--- src/rtl/decoder_rr_arbiter_pkg.sv ---
// Shared definitions for the round-robin arbiter that drives the 8-way one-hot select decoder.
package decoder_rr_arbiter_pkg;

  localparam int N_REQ = 8;
  localparam int IDX_W = 3;

  typedef enum logic {
    ST_IDLE = 1'b0,
    ST_OWN  = 1'b1
  } arb_state_e;

endpackage

--- src/rtl/decoder_rr_arbiter_rr_pick.sv ---
// Combinational round-robin pick: rotate by ptr, find the lowest set bit, then add ptr back.
module rr_pick
  import decoder_rr_arbiter_pkg::*;
(
  input  logic [N_REQ-1:0] req,
  input  logic [IDX_W-1:0] ptr,
  output logic             any,
  output logic [IDX_W-1:0] pick
);

  logic [2*N_REQ-1:0] dbl;
  logic [N_REQ-1:0]   rot;
  logic [IDX_W-1:0]   off;

  always_comb begin
    dbl = {req, req} >> ptr;
    rot = dbl[N_REQ-1:0];
    off = '0;
    // Descending scan so the lowest set bit (closest to ptr) wins.
    for (int i = N_REQ - 1; i >= 0; i--) begin
      if (rot[i]) off = IDX_W'(i);
    end
    any  = |req;
    pick = ptr + off;
  end

endmodule

--- src/rtl/decoder_rr_arbiter.sv ---
// Round-robin arbiter with break-before-make grants, a hold limit and registered decoder outputs.
module decoder_rr_arbiter
  import decoder_rr_arbiter_pkg::*;
#(
  parameter int MAX_HOLD = 15
) (
  input  logic             clk,
  input  logic             rst_n,
  input  logic [N_REQ-1:0] req,
  input  logic             done,
  output logic             grant_valid,
  output logic [IDX_W-1:0] grant_idx,
  output logic [N_REQ-1:0] grant_oh,
  output logic             timeout
);

  localparam int HOLD_W = $clog2(MAX_HOLD + 1);

  arb_state_e        state_q, state_d;
  logic [IDX_W-1:0]  ptr_q, ptr_d;
  logic [HOLD_W-1:0] hold_cnt_q, hold_cnt_d;
  logic              grant_valid_q, grant_valid_d;
  logic [IDX_W-1:0]  grant_idx_q, grant_idx_d;
  logic [N_REQ-1:0]  grant_oh_q, grant_oh_d;
  logic              timeout_q, timeout_d;

  logic              pick_any;
  logic [IDX_W-1:0]  pick_idx;
  logic              hold_limit;
  logic              owner_req;

  rr_pick u_rr_pick (
    .req  (req),
    .ptr  (ptr_q),
    .any  (pick_any),
    .pick (pick_idx)
  );

  assign hold_limit = (hold_cnt_q == HOLD_W'(MAX_HOLD - 1));
  assign owner_req  = req[grant_idx_q];

  always_comb begin
    state_d       = state_q;
    ptr_d         = ptr_q;
    hold_cnt_d    = hold_cnt_q;
    grant_valid_d = grant_valid_q;
    grant_idx_d   = grant_idx_q;
    grant_oh_d    = grant_oh_q;
    timeout_d     = 1'b0;

    case (state_q)
      ST_IDLE: begin
        hold_cnt_d    = '0;
        grant_valid_d = 1'b0;
        grant_oh_d    = '0;
        if (pick_any) begin
          state_d       = ST_OWN;
          grant_idx_d   = pick_idx;
          grant_oh_d    = N_REQ'(1) << pick_idx;
          grant_valid_d = 1'b1;
        end
      end
      ST_OWN: begin
        // A limit exit only counts as a timeout when no normal exit coincides with it.
        if (done || !owner_req || hold_limit) begin
          state_d       = ST_IDLE;
          grant_valid_d = 1'b0;
          grant_oh_d    = '0;
          ptr_d         = grant_idx_q + IDX_W'(1);
          hold_cnt_d    = '0;
          timeout_d     = hold_limit && !done && owner_req;
        end else if (hold_cnt_q != HOLD_W'(MAX_HOLD)) begin
          hold_cnt_d = hold_cnt_q + HOLD_W'(1);
        end
      end
      default: state_d = ST_IDLE;
    endcase
  end

  always_ff @(posedge clk or negedge rst_n) begin
    if (!rst_n) begin
      state_q       <= ST_IDLE;
      ptr_q         <= '0;
      hold_cnt_q    <= '0;
      grant_valid_q <= 1'b0;
      grant_idx_q   <= '0;
      grant_oh_q    <= '0;
      timeout_q     <= 1'b0;
    end else begin
      state_q       <= state_d;
      ptr_q         <= ptr_d;
      hold_cnt_q    <= hold_cnt_d;
      grant_valid_q <= grant_valid_d;
      grant_idx_q   <= grant_idx_d;
      grant_oh_q    <= grant_oh_d;
      timeout_q     <= timeout_d;
    end
  end

  assign grant_valid = grant_valid_q;
  assign grant_idx   = grant_idx_q;
  assign grant_oh    = grant_oh_q;
  assign timeout     = timeout_q;

endmodule
--- config.mk ---
export PLATFORM = asap7
export DESIGN_NAME = decoder_rr_arbiter
export DESIGN_NICKNAME = d
export VERILOG_FILES = /design/src/rtl/decoder_rr_arbiter_pkg.sv /design/src/rtl/decoder_rr_arbiter_rr_pick.sv /design/src/rtl/decoder_rr_arbiter.sv
export SDC_FILE = /design/constraint.sdc
export NUM_CORES = 1
export LEC_CHECK = 0
export BUFFER_PORTS_ARGS = -buffer_cell BUFx4_ASAP7_75t_R
export CAP_MARGIN = 40
export CORE_MARGIN = 0.75
export CORE_UTILIZATION = 53
export CORNER = WC
export DETAILED_ROUTE_END_ITERATION = 8
export MAX_ROUTING_LAYER = M5
export PLACE_DENSITY = 0.78
export SYNTH_ARGS = -nofsm -noshare
export SYNTH_HDL_FRONTEND = slang
export SYNTH_SLANG_ARGS = --single-unit
--- constraint.sdc ---
# times in ps, capacitances in fF
create_clock -name clk -period 720 [get_ports clk]
set_clock_uncertainty 15 [all_clocks]
set_input_delay 72 -clock clk [delete_from_list [all_inputs] [get_ports clk]]
set_output_delay 72 -clock clk [all_outputs]
set_load 1 [all_outputs]
* Word level (Yosys, flattened, before mapping) *
Index checks and enable logic that the tools add are counted.

storage, ports and cells
  register bits after elaboration = 21
  bits of input ports = 11
  output and inout port bits = 13
  word-level logic and storage cells = 50

operators by class
  add/subtract/negate cells = 3
  order comparisons = 1
  eq/ne operators = 4
  shift operators = 2
  mux-type cells = 23
  bitwise operators = 1
  reductions and logical operators = 9

operator list
  cell                   number
  $mux W3                8
  $mux W8                2
  $pmux W8 S2            1
  $shr A16 B3 Y8         1
  $mux W4                2
  $pmux W4 S2            1
  $reduce_or A8 Y1       1
  $shl A1 B3 Y8 const A  1
  $mux W1                6
  $add A4 B1 Y4 const B  1
  $eq A4 B4 Y1 const B   1
  $lt A3 B4 Y1 const B   1
  $ne A4 B4 Y1 const B   1
  $pmux W1 S2            2
  $reduce_and A2 Y1      2
  $add A3 B1 Y3 const B  1
  $add A3 B3 Y3          1
  $bmux W1 S3            1
  $ne A3 B1 Y1 const B   1
  $logic_and A1 B1 Y1    2
  $logic_not A1 Y1       2
  $logic_or A1 B1 Y1     2
  $ne A2 B1 Y1 const B   1
  $not A1 Y1             1

* Longest topological paths before layout *
Gate-level depths: netlist of run 1.

  depth in word-level cells = 13
  gate-level depth with buffers = 13
  mapped depth without buffers = 11

* Cells and area by module *
From an unflattened synthesis of run 1, not the netlist that was laid out.

unflattened totals
  cell total of the unflattened synthesis = 215
  area, all modules = 26.696 um^2

by module, submodules not included
  module              times used  cells each  area an instance (um^2)  seq. area each (um^2)
  decoder_rr_arbiter  1           120         16.680                   7.961
  rr_pick             1           95          10.016                   0.000

* Least setup slack after synthesis of run 1 *
Ideal clock, no wire load.

  path type = register to register
  start = register ptr_q[0]
  end = register grant_oh_q[0] (netlist: grant_oh[0])
  library setup time = 33.0 ps
  arrival time = 648.9 ps
  required time = 672.0 ps
  setup slack = 23.1 ps
  cell stages (with the launch flop) = 14
  buffers on the path = 2
  period minus slack after synthesis = 696.9 ps
  cell sequence = DFFASRHQNx1 -> BUFx12f -> AND2x4 -> AO21x1 -> OR4x1 -> AND4x1 -> OR4x1 -> NAND2x2 -> AND2x2 -> FAx1 -> XNOR2x2 -> XOR2x2 -> AO32x1 -> BUFx3

between the ends
  longest elaborated chain between the ends = 13

RTL lines
  element                 line                              RTL
  from (decl)             decoder_rr_arbiter.sv:20          logic [IDX_W-1:0] ptr_q, ptr_d;
  from (signal assigned)  decoder_rr_arbiter.sv:91          ptr_q <= ptr_d;
  $shr A16 B3 Y8          decoder_rr_arbiter_rr_pick.sv:16  dbl = {req, req} >> ptr;
  $mux W3 (8 in a row)    decoder_rr_arbiter_rr_pick.sv:21  if (rot[i]) off = IDX_W'(i);
  $add A3 B3 Y3 (*)       decoder_rr_arbiter_rr_pick.sv:24  pick = ptr + off;
  $shl A1 B3 Y8 (*)       decoder_rr_arbiter.sv:59          grant_oh_d = N_REQ'(1) << pick_idx;
  $mux W8 (*)             decoder_rr_arbiter.sv:56          if (pick_any) begin
  $pmux W8 S2 (*)         decoder_rr_arbiter.sv:51          case (state_q)
  to (signal assigned)    decoder_rr_arbiter.sv:95          grant_oh_q <= grant_oh_d;
  to (decl)               decoder_rr_arbiter.sv:24          logic [N_REQ-1:0] grant_oh_q, grant_oh_d;

Every way passes the cells marked *; elsewhere a longest branch is shown, timed or not.
A chain may end at the register's enable or synchronous reset.

* Worst setup path in the final report of run 1 *
Same ends and word-level chain as after synthesis.

==> results of run 1 <==
## sequential cells by signal, summed over array words and instances (netlist names)
name         cells
grant_idx        3
grant_oh         8
grant_valid      1
hold_cnt_q       4
ptr_q            3
state_q          1
timeout          1
## worst paths after layout
| path | to | cells after the start | slack [ps] |
|---|---|---|---|
| setup / recovery | grant_oh[0] | 13 | 19 |
| hold / removal | grant_oh[3] | 2 | 8 |
| setup reg to reg | grant_oh[0] | 13 | 19 |
| hold reg to reg | grant_oh[5] | 2 | 83 |
| max in group asynchronous | hold_cnt_q[3] | 2 | 650 |
| min in group clk | hold_cnt_q[2] | 4 | 60 |
## synthesized netlist by cell type (all sizes together)
cell type,count,area [um2]
AND2,16,1.516
AND3,4,0.3499
AND4,1,0.1021
AO21,11,0.9623
AO22,8,1.064
AO32,9,1.050
AO33,1,0.1458
AOI21,9,1.050
AOI211,1,0.1750
AOI22,1,0.1458
BUF,17,1.808
DFFASRHQN,21,7.961
FA,1,0.2041
INV,26,1.225
NAND2,14,1.283
NOR2,13,1.137
NOR3,1,0.1604
OA21,6,0.6124
OA211,7,0.8165
OA22,2,0.2916
OAI21,3,0.3499
OAI22,1,0.1458
OR2,6,0.5249
OR3,12,1.050
OR4,5,0.5103
TIEHI,1,0.04374
XNOR2,5,0.8456
XOR2,2,0.3208
## routing by layer
metal	routed length, um	up-vias
M1	-	749
M2	178	1013
M3	216	110
M4	41	8
M5	5	0
M6	0	0
M7	0	-
## power by group through the flow
stage	Combinational [uW]	Clock, uW	Sequential (uW)
final	184	16.1	45.3
after global routing	193	17.4	46.3
after CTS	176	16.5	45.2
after detailed placement	175	0	46.2
after global placement	174	0	46.3
after floorplan	176	0	39.2
## cell usage in the layout (no fill, tap or decap), types with 6 or more instances in the layout
cell	instances
AO22x1	7
AO21x1	11
OR2x2	6
BUFx4	23
AND2x2	14
OR3x1	12
INVx1	24
BUFx2	10
NOR2x1	13
DFFASRHQNx1	21
OA211x2	7
AO32x1	9
NAND2x1	13
OA21x2	6
AOI21x1	9
TIEHIx1	21
## what timing repair did
action,4_1_cts,5_1_grt
gates resized for setup,0,1
setup buffers,1,5
setup endpoints to repair,2,5
endpoints found under the hold margin,21,0
hold buffers,1,0
pin swaps,0,2
## final cells by class
class,count,area share
Tie cell,21,0.03069
Timing Repair Buffer,33,0.1042
Clock buffer,4,0.01413
Tap cell,50,0.04871
Inverter,26,0.04140
Multi-Input combinational cell,139,0.4949
Sequential cell,21,0.2660
## cell families (layout without fill, tap and decap cells)
family                   Yosys count  after routing  share of synthesized area
AO/OA/AOI/OAI                     59             59                     0.2634
adder cells (fa/ha/maj)            1              1                   0.007896
flip-flops                        21             21                     0.3080
AND/OR/NAND/NOR                   72             72                     0.2566
buffers and inverters             43             63                     0.1173
XOR/XNOR                           7              7                    0.04512
other                              1             21                   0.001692
## per-stage QoR
step,instance area (um2),util,setup slack [ps],hold WS (ps)
finish,29.93,0.6366,18.69,8.076
global route,29.93,0.6366,1.379,3.177
CTS,29.52,0.6279,10.08,7.240
detailed placement,28.96,0.6158,-0.1932,76.52
global placement,28.96,0.6158,10.40,76.46
floorplan,26.73,-,23.11,28.75
==> flow_summary.yaml, run 1 <==
run_status:
  outcome: "finished clean"
placement:
  dp.cells: 283
  dpl.hpwl_um: 338.7
  portBuffers: 23
  place_congestion: 0.5721
power:
  finalPower_uw: 245.1
  pwr-share-comb: 0.750
  pwr-share-seq: 0.185
  power.density_nw_per_um2: 8189
  p_sw_uw: 109.4
  ir_drop_v: 0.001813
  netSwitchingFraction: 0.4465
  cellLeakagePower_uw: 0.3005
  p_int_uw: 135.4
  clkPwrFrac: 0.066
drt:
  routed_wl_um: 442
  num_vias: 1880
  wl_per_cell_um: 1.503
  postRouteAntennaNets: 0
  drtIter0Drc: 44
  drt_first_pass_iters: 4
  drc: 0
  viasPerCell: 6.395
timing:
  min_period_ps: 701.3
  hold_violations: 0
  max_freq_mhz: 1426
  maxSlewViolCount: 0
  period_share: 0.9740
  setup_viol: 0
  max_slew_margin: 0.4881
  tightest_slew_ps: 163.8
  fin_tns_setup_ps: 0
  rsz0062_at_grt: "false"
clock_network:
  cts.sinks: 21
  htree_num_levels: 1
  cts_buffers: 3
  root_buffer: "BUFx2"
  cts.clk_slew.worst_paths_ps: 57
  cts_max_path_buffers: 2
  worstSkewPairLatency_ps: 70
  tritoncts: "done"
layout:
  insertedDiodeCount: 0
  multi_input_area_um2: 14.81
  seqCellArea_um2: 7.961
  instances_no_fill: 294
  syn2layout_area_growth_pct: 15.79
  drive_gt1_frac: 0.3402
  finalNetCount: 257
  num-fill-cells: 258
setup_path:
  worst_ep_arrival_time_ps: 732
  worst_setup_path_end_kind: "flop"
  path_class: "reg -> reg"
  critPathTopFamily: "simple AND/OR/NAND/NOR gates"
  path_cells: "BUFx3, BUFx3, NAND2x1, OA21x2, AO22x1, AND3x1, OR4x1, NAND2x2, AND2x2, FAx1, XNOR2x2, XOR2x2, AO32x1"
  path_common_cell: "BUFx3"
  start_kind: "flop"
  cpPeakStageDelay_ps: 136
  startpoint: "ptr_q[0]"
  critPathMaxFanout: 6
  r2r_start: "ptr_q[0]"
  cp_slowest_cell: "DFFASRHQNx1"
  critical_path_buf_inv_count: 2
  worstPathRequired_ps: 750
global_route:
  grt_use_m4: 0.02267
  grt_use_total: 0.1044
  grt_overflow: 0
  use_m2: 0.1957
  grt_pass1_vias: 1716
  grt_pass1_wl_um: 737
  gr-usage-m3: 0.1614
  grt_busiest_layer: "M2"
  grt_start_max_net_pins: 22
floorplanning:
  die_w_um: 8.483
  core_um2: 47.02
  die_h_um: 8.483
  rows: 25
  die_area_um2: 71.96
  start_util: 0.5498
  ios: 24
yosys:
  synth_cell_types: 38
  postSynthAreaPerCell_um2: 0.1267
  syn_area_um2: 25.85
  syn_inst: 204
  yosysSeqAreaShare: 0.3080
  yosysWarnings: 1
  ys_ff_latch: 21
flow_run:
  max-cap-violations: 0
min_path:
  min_path_type: "in -> async"
Note: power is estimated with default switching activity, not from simulation.
==> run 2: changes to the inputs <==
- CAP_MARGIN: 40 -> not set
- SKIP_LAST_GASP: not set -> 1
- SYNTH_HIERARCHICAL: not set -> 1
- SYNTH_MINIMUM_KEEP_SIZE: not set -> 0
==> flow_summary.yaml, run 2 <==
run_status:
  outcome: "finished clean"
global_route:
  grt_pass1_vias: 1886
  grt_start_max_net_pins: 22
  grt_overflow: 0
  grt_use_total: 0.1082
  grt_pass1_wl_um: 836
floorplanning:
  start_util: 0.5376
  die_w_um: 8.597
  die_h_um: 8.597
  rows: 26
  die_area_um2: 73.91
  core_um2: 49.66
  ios: 24
clock_network:
  cts.sinks: 21
  worstSkewPairLatency_ps: 70
  tritoncts: "done"
  htree_num_levels: 1
  root_buffer: "BUFx2"
  cts_buffers: 3
  cts.clk_slew.worst_paths_ps: 56
  cts_max_path_buffers: 2
layout:
  largest_reg_flops: 8
  finalNetCount: 276
  final_cell_mix: "INVx1 (33), BUFx4 (23), DFFASRHQNx1 (21), TIEHIx1 (21), BUFx2 (17)"
  multi_input_area_um2: 15.63
  drive_gt1_frac: 0.3916
  num-fill-cells: 272
  layout_commonest_cell: "INVx1"
  syn2layout_area_growth_pct: 18.84
  instances_no_fill: 315
  insertedDiodeCount: 0
  final_cell_area_um2: 31.73
  seqCellArea_um2: 7.961
setup_path:
  worst_setup_path_end_kind: "flop"
  worstPathRequired_ps: 747
  critPathMaxFanout: 15
  cpPeakStageDelay_ps: 98
  critPathTopFamily: "simple AND/OR/NAND/NOR gates"
  rr_worst_depth: 14
  critical_path_buf_inv_count: 2
  cp_slowest_cell: "DFFASRHQNx1"
  worst_ep_arrival_time_ps: 728
  start_kind: "flop"
  path_class: "reg -> reg"
  r2r_start: "ptr_q[1]"
  worst-path-stages: 14
  path_cells: "INVx2, BUFx12f, NAND2x1, OA21x2, AO22x2, NOR2x1, OR5x1, AO21x1, AND3x1, FAx1, XOR2x2, XNOR2x2, AND3x4, AO32x1"
  r2r-end: "grant_oh[7]"
  worst-r2r-setup-slack_ps: 20
yosys:
  synthTopCellsByCount: "INVx1 (35), DFFASRHQNx1 (21), OA21x2 (14)"
  synthArstFlopShare: 1.000
  synth_xor_area_frac: 0.03004
  syn_inst: 215
  synth_top_area_share: 0.2982
  yosysSeqAreaShare: 0.2982
  yosysWarnings: 33
  synth_comb_area_leader: "compound AO/OA/AOI/OAI gates"
  yosys-top-cells-area: "DFFASRHQNx1 (30%), INVx1 (5.7%), OA211x2 (5.7%)"
  yosysTopAreaCell: "DFFASRHQNx1"
  postSynthAreaPerCell_um2: 0.1242
  yosysMostFrequentCell: "INVx1"
  synth_compound_gate_area_share: 0.3179
  yosys.area_share.simple: 0.2201
  yosys.area_share.adder: 0.007646
  ys.flop_type: "DFFASRHQNx1"
  syn_area_um2: 26.70
  ys_ff_latch: 21
  synth_cell_types: 35
power:
  cellLeakagePower_uw: 0.3185
  ir_drop_v: 0.002010
  power.density_nw_per_um2: 7850
timing:
  max_slew_margin: 0.5798
  setup_viol: 0
  maxSlewViolCount: 0
  fin_tns_setup_ps: 0
  period_share: 0.9727
  min_period_ps: 700.4
  max_freq_mhz: 1428
  hold_violations: 0
  tightest_slew_ps: 134.5
  fin_ws_ps: 19.63
placement:
  dpl.hpwl_um: 384.2
  portBuffers: 23
  place_ws_ps: 13.23
  placed_area_um2: 30.31
  dp.cells: 301
  place_congestion: 0.6162
flow_run:
  max-cap-violations: 0
drt:
  num_vias: 2094
  routed_wl_um: 503
  wl_per_cell_um: 1.597
  postRouteAntennaNets: 0
  viasPerCell: 6.648
  drt_first_pass_iters: 4
  drc: 0
  drtIter0Drc: 31
min_path:
  min_path_type: "in -> async"
==> run 2: power by group <==
group	internal, uW	total, uW	switching, uW
clock network	4.41	12.3	7.88
registers	33.7	42.3	8.54
logic	96.1	194	98.1
==> run 2: timing repair <==
| item | CTS | global route |
|---|---|---|
| setup endpoints to repair | 0 | 9 |
| setup buffers | 0 | 8 |
| endpoints found under the hold margin | 21 | 0 |
| hold buffers | 1 | 0 |
| resized for setup | 0 | 8 |
==> run 2: per-layer routing <==
layer  routed length [um]  GRT usage  up-vias
M1                      -          -      823
M2                    190     0.2002     1118
M3                    260     0.1655      132
M4                     41    0.02087       21
M5                     11    0.01501        0
M6                      0          -        0
M7                      0          -        -
==> run 2: area by class of cell <==
cell class	instances	area share
tie cells	21	0.02895
flip-flops and latches	21	0.2509
inverters	36	0.05101
repair buffers	39	0.1195
clock buffers	4	0.009191
well taps	52	0.04779
multi-input cells	142	0.4926
==> run 2: worst reg2reg max path, stage delays in order, from the launching register on <==
cell         delay (ps)
DFFASRHQNx1          98
INVx2                27
BUFx12f              38
NAND2x1              29
OA21x2               38
AO22x2               34
NOR2x1               22
OR5x1                86
AO21x1               39
AND3x1               31
FAx1                 37
XOR2x2               50
XNOR2x2              48
AND3x4               44
AO32x1               37
==> run 2: cells by family after synthesis <==
family          count (synthesis)
compound gates                 72
xor+xnor                        5
simple gates                   64
fa+ha+maj                       1
buf+inv                        51
other cells                     1
flops                          21
==> run 2: worst max path at each step <==
stage | start | endpoint | slack, ps
4_1_cts | ptr_q[0] | grant_oh[7] | 2
2_1_floorplan | ptr_q[2] | grant_oh[4] | 0.2
6_report | ptr_q[1] | grant_oh[7] | 20
3_5_place_dp | ptr_q[2] | grant_oh[7] | 13
3_3_place_gp | ptr_q[2] | grant_oh[6] | 18
5_1_grt | ptr_q[1] | grant_oh[1] | -3
==> run 2: through the flow <==
step / hold slack, ps / utilization / total power, uW
4_1_cts: 8.889 / 0.6177 / 236.0
3_5_place_dp: 69.88 / 0.6104 / 223.7
3_3_place_gp: 67.58 / 0.6104 / 222.5
6_report: 9.117 / 0.6389 / 249.1
2_1_floorplan: 28.75 / - / 213.3
5_1_grt: 5.038 / 0.6389 / 261.1
==> run 3: changes to the inputs <==
- ABC_AREA: not set -> 1
- CORE_UTILIZATION: 53 -> 54
==> flow_summary.yaml, run 3 <==
floorplanning:
  start_util: 0.5471
  ios: 24
  die_h_um: 9.136
  die_w_um: 9.136
  core_um2: 57.56
  die_area_um2: 83.47
  rows: 28
power:
  power.density_nw_per_um2: 8585
  p_sw_uw: 166.5
  pwr-share-seq: 0.144
  ir_drop_v: 0.002369
  pwr-share-comb: 0.803
  clkPwrFrac: 0.053
  cellLeakagePower_uw: 0.3810
  netSwitchingFraction: 0.5232
  p_int_uw: 151.3
yosys:
  yosysSeqAreaShare: 0.2528
  ys.flop_type: "DFFASRHQNx1"
  yosysWarnings: 33
  postSynthAreaPerCell_um2: 0.1240
  synth_cell_types: 34
  ys_ff_latch: 21
  synthTopCellsByCount: "OAI21x1 (40), INVx1 (34), NAND2x1 (33)"
  yosysTopAreaCell: "DFFASRHQNx1"
  synth_top_area_share: 0.2528
  synthArstFlopShare: 1.000
  yosysMostFrequentCell: "OAI21x1"
  yosys-top-cells-area: "DFFASRHQNx1 (25%), OAI21x1 (15%), NAND2x1 (9.2%)"
  syn_inst: 254
  syn_area_um2: 31.49
layout:
  final_cell_area_um2: 37.06
  instances_no_fill: 362
  syn2layout_area_growth_pct: 17.68
  num-fill-cells: 322
  finalNetCount: 319
  final_cell_mix: "OAI21x1 (40), INVx1 (30), NAND2x1 (28)"
  fin_util: 0.6439
  multi_input_area_um2: 19.79
  largest_reg_flops: 8
  layout_commonest_cell: "OAI21x1"
  insertedDiodeCount: 0
  drive_gt1_frac: 0.3137
  seqCellArea_um2: 7.961
setup_path:
  worst_setup_path_end_kind: "flop"
  critPathMaxFanout: 6
  r2r_start: "ptr_q[0]"
  worst_ep_arrival_time_ps: 733
  start_kind: "flop"
  worst-r2r-setup-slack_ps: 15
  rr_worst_depth: 17
  r2r-end: "grant_oh[7]"
  worstPathRequired_ps: 748
  path_class: "reg -> reg"
global_route:
  gr-usage-m3: 0.1742
  grt_use_m4: 0.01390
  grt_overflow: 0
  grt_pass1_vias: 2082
  use_m2: 0.1805
  grt_use_total: 0.1049
  grt_busiest_layer: "M2"
  grt_pass1_wl_um: 902
  grt_start_max_net_pins: 22
drt:
  drt_first_pass_iters: 2
  routed_wl_um: 523
  drtIter0Drc: 21
  wl_per_cell_um: 1.445
  num_vias: 2161
  postRouteAntennaNets: 0
  drc: 0
  viasPerCell: 5.970
clock_network:
  worstSkewPairLatency_ps: 72
  tritoncts: "done"
  cts.sinks: 21
  cts_max_path_buffers: 2
  root_buffer: "BUFx2"
  cts.clk_slew.worst_paths_ps: 60
  htree_num_levels: 1
  cts_buffers: 3
timing:
  maxSlewViolCount: 0
  tightest_slew_ps: 230.1
  setup_viol: 0
  min_period_ps: 704.8
  max_freq_mhz: 1419
  period_share: 0.9789
  hold_violations: 0
  rsz0062_at_grt: "true"
  fin_tns_setup_ps: 0
  max_slew_margin: 0.2808
placement:
  dp.cells: 352
  portBuffers: 23
  placed_area_um2: 35.44
  place_congestion: 0.5909
  dpl.hpwl_um: 428.1
min_path:
  min_path_type: "in -> async"
run_status:
  outcome: "finished clean"
flow_run:
  max-cap-violations: 0
==> run 3: how the worst max path moves through the flow <==
stage | start | endpoint | slack, ps | depth (start not counted)
floorplan | ptr_q[0] | grant_oh[4] | 7 | 18
global placement | ptr_q[0] | grant_oh[5] | 3 | 17
detailed placement | ptr_q[0] | grant_oh[7] | -2 | 17
CTS | ptr_q[0] | grant_oh[7] | 1 | 18
global route | ptr_q[0] | grant_oh[7] | -10 | 17
finish | ptr_q[0] | grant_oh[7] | 15 | 17
==> run 3: logic make-up after synthesis <==
family	Yosys count	synth area share
and+or+nand+nor	96	0.3074
AOI/OAI and AO/OA	78	0.2815
buffers and inverters	53	0.1296
DFF	21	0.2528
xor gates and xnor gates	4	0.02083
adders and majority gates	1	0.006481
other	1	0.001389
==> run 3: per-layer routing <==
metal  routed length (um)  up-vias
M7                      0        -
M6                      0        0
M5                      7        0
M4                     27        7
M3                    276       68
M2                    211     1195
M1                      -      891
==> run 3: power groups by stage <==
| stage | logic (uW) | clock network, uW | registers, uW |
|---|---|---|---|
| after global routing | 270 | 17.6 | 46.7 |
| after floorplan | 227 | 0 | 39.1 |
| after detailed placement | 241 | 0 | 46.4 |
| final | 255 | 16.9 | 45.8 |
| after CTS | 244 | 16.9 | 45.9 |
| after global placement | 239 | 0 | 46.4 |
==> run 3: layout make-up <==
cell class	instances	share of cell area
Multi-Input combinational cell	179	0.5338
Sequential cell	21	0.2148
Timing Repair Buffer	37	0.1070
Inverter	44	0.06412
Tap cell	56	0.04406
Tie cell	21	0.02478
Clock buffer	4	0.01141
==> run 3: stage by stage <==
stage	worst slack, ps	hold WS [ps]	total power [uW]
after floorplan	7.485	28.75	266.5
after global placement	3.000	66.91	285.5
after detailed placement	-1.665	67.61	287.8
after CTS	0.9949	7.650	307.0
after global routing	-9.774	5.074	334.0
final	15.20	5.248	318.2
==> run 3: critical path, stage by stage (launching register included) <==
cell and delay (ps):
DFFASRHQNx1 111, INVx3 43, BUFx12f 41, BUFx4f 28, NOR2x2 17, OAI21x1 25, AOI21x1 20, NOR2x1 25
BUFx2 32, AND3x1 35, OA21x2 37, FAx1 29, XOR2x2 59, XOR2x1 33, AND3x2 48, INVx2 18
OR3x1 47, OAI21x1 14
==> run 3: repair_timing <==
| action | in CTS | in global routing |
|---|---|---|
| setup buffers | 0 | 6 |
| hold buffers | 1 | 0 |
| hold endpoints to repair | 21 | 0 |
| gates resized for setup | 4 | 12 |
| pin swaps | 0 | 15 |
| setup endpoints to repair | 4 | 5 |
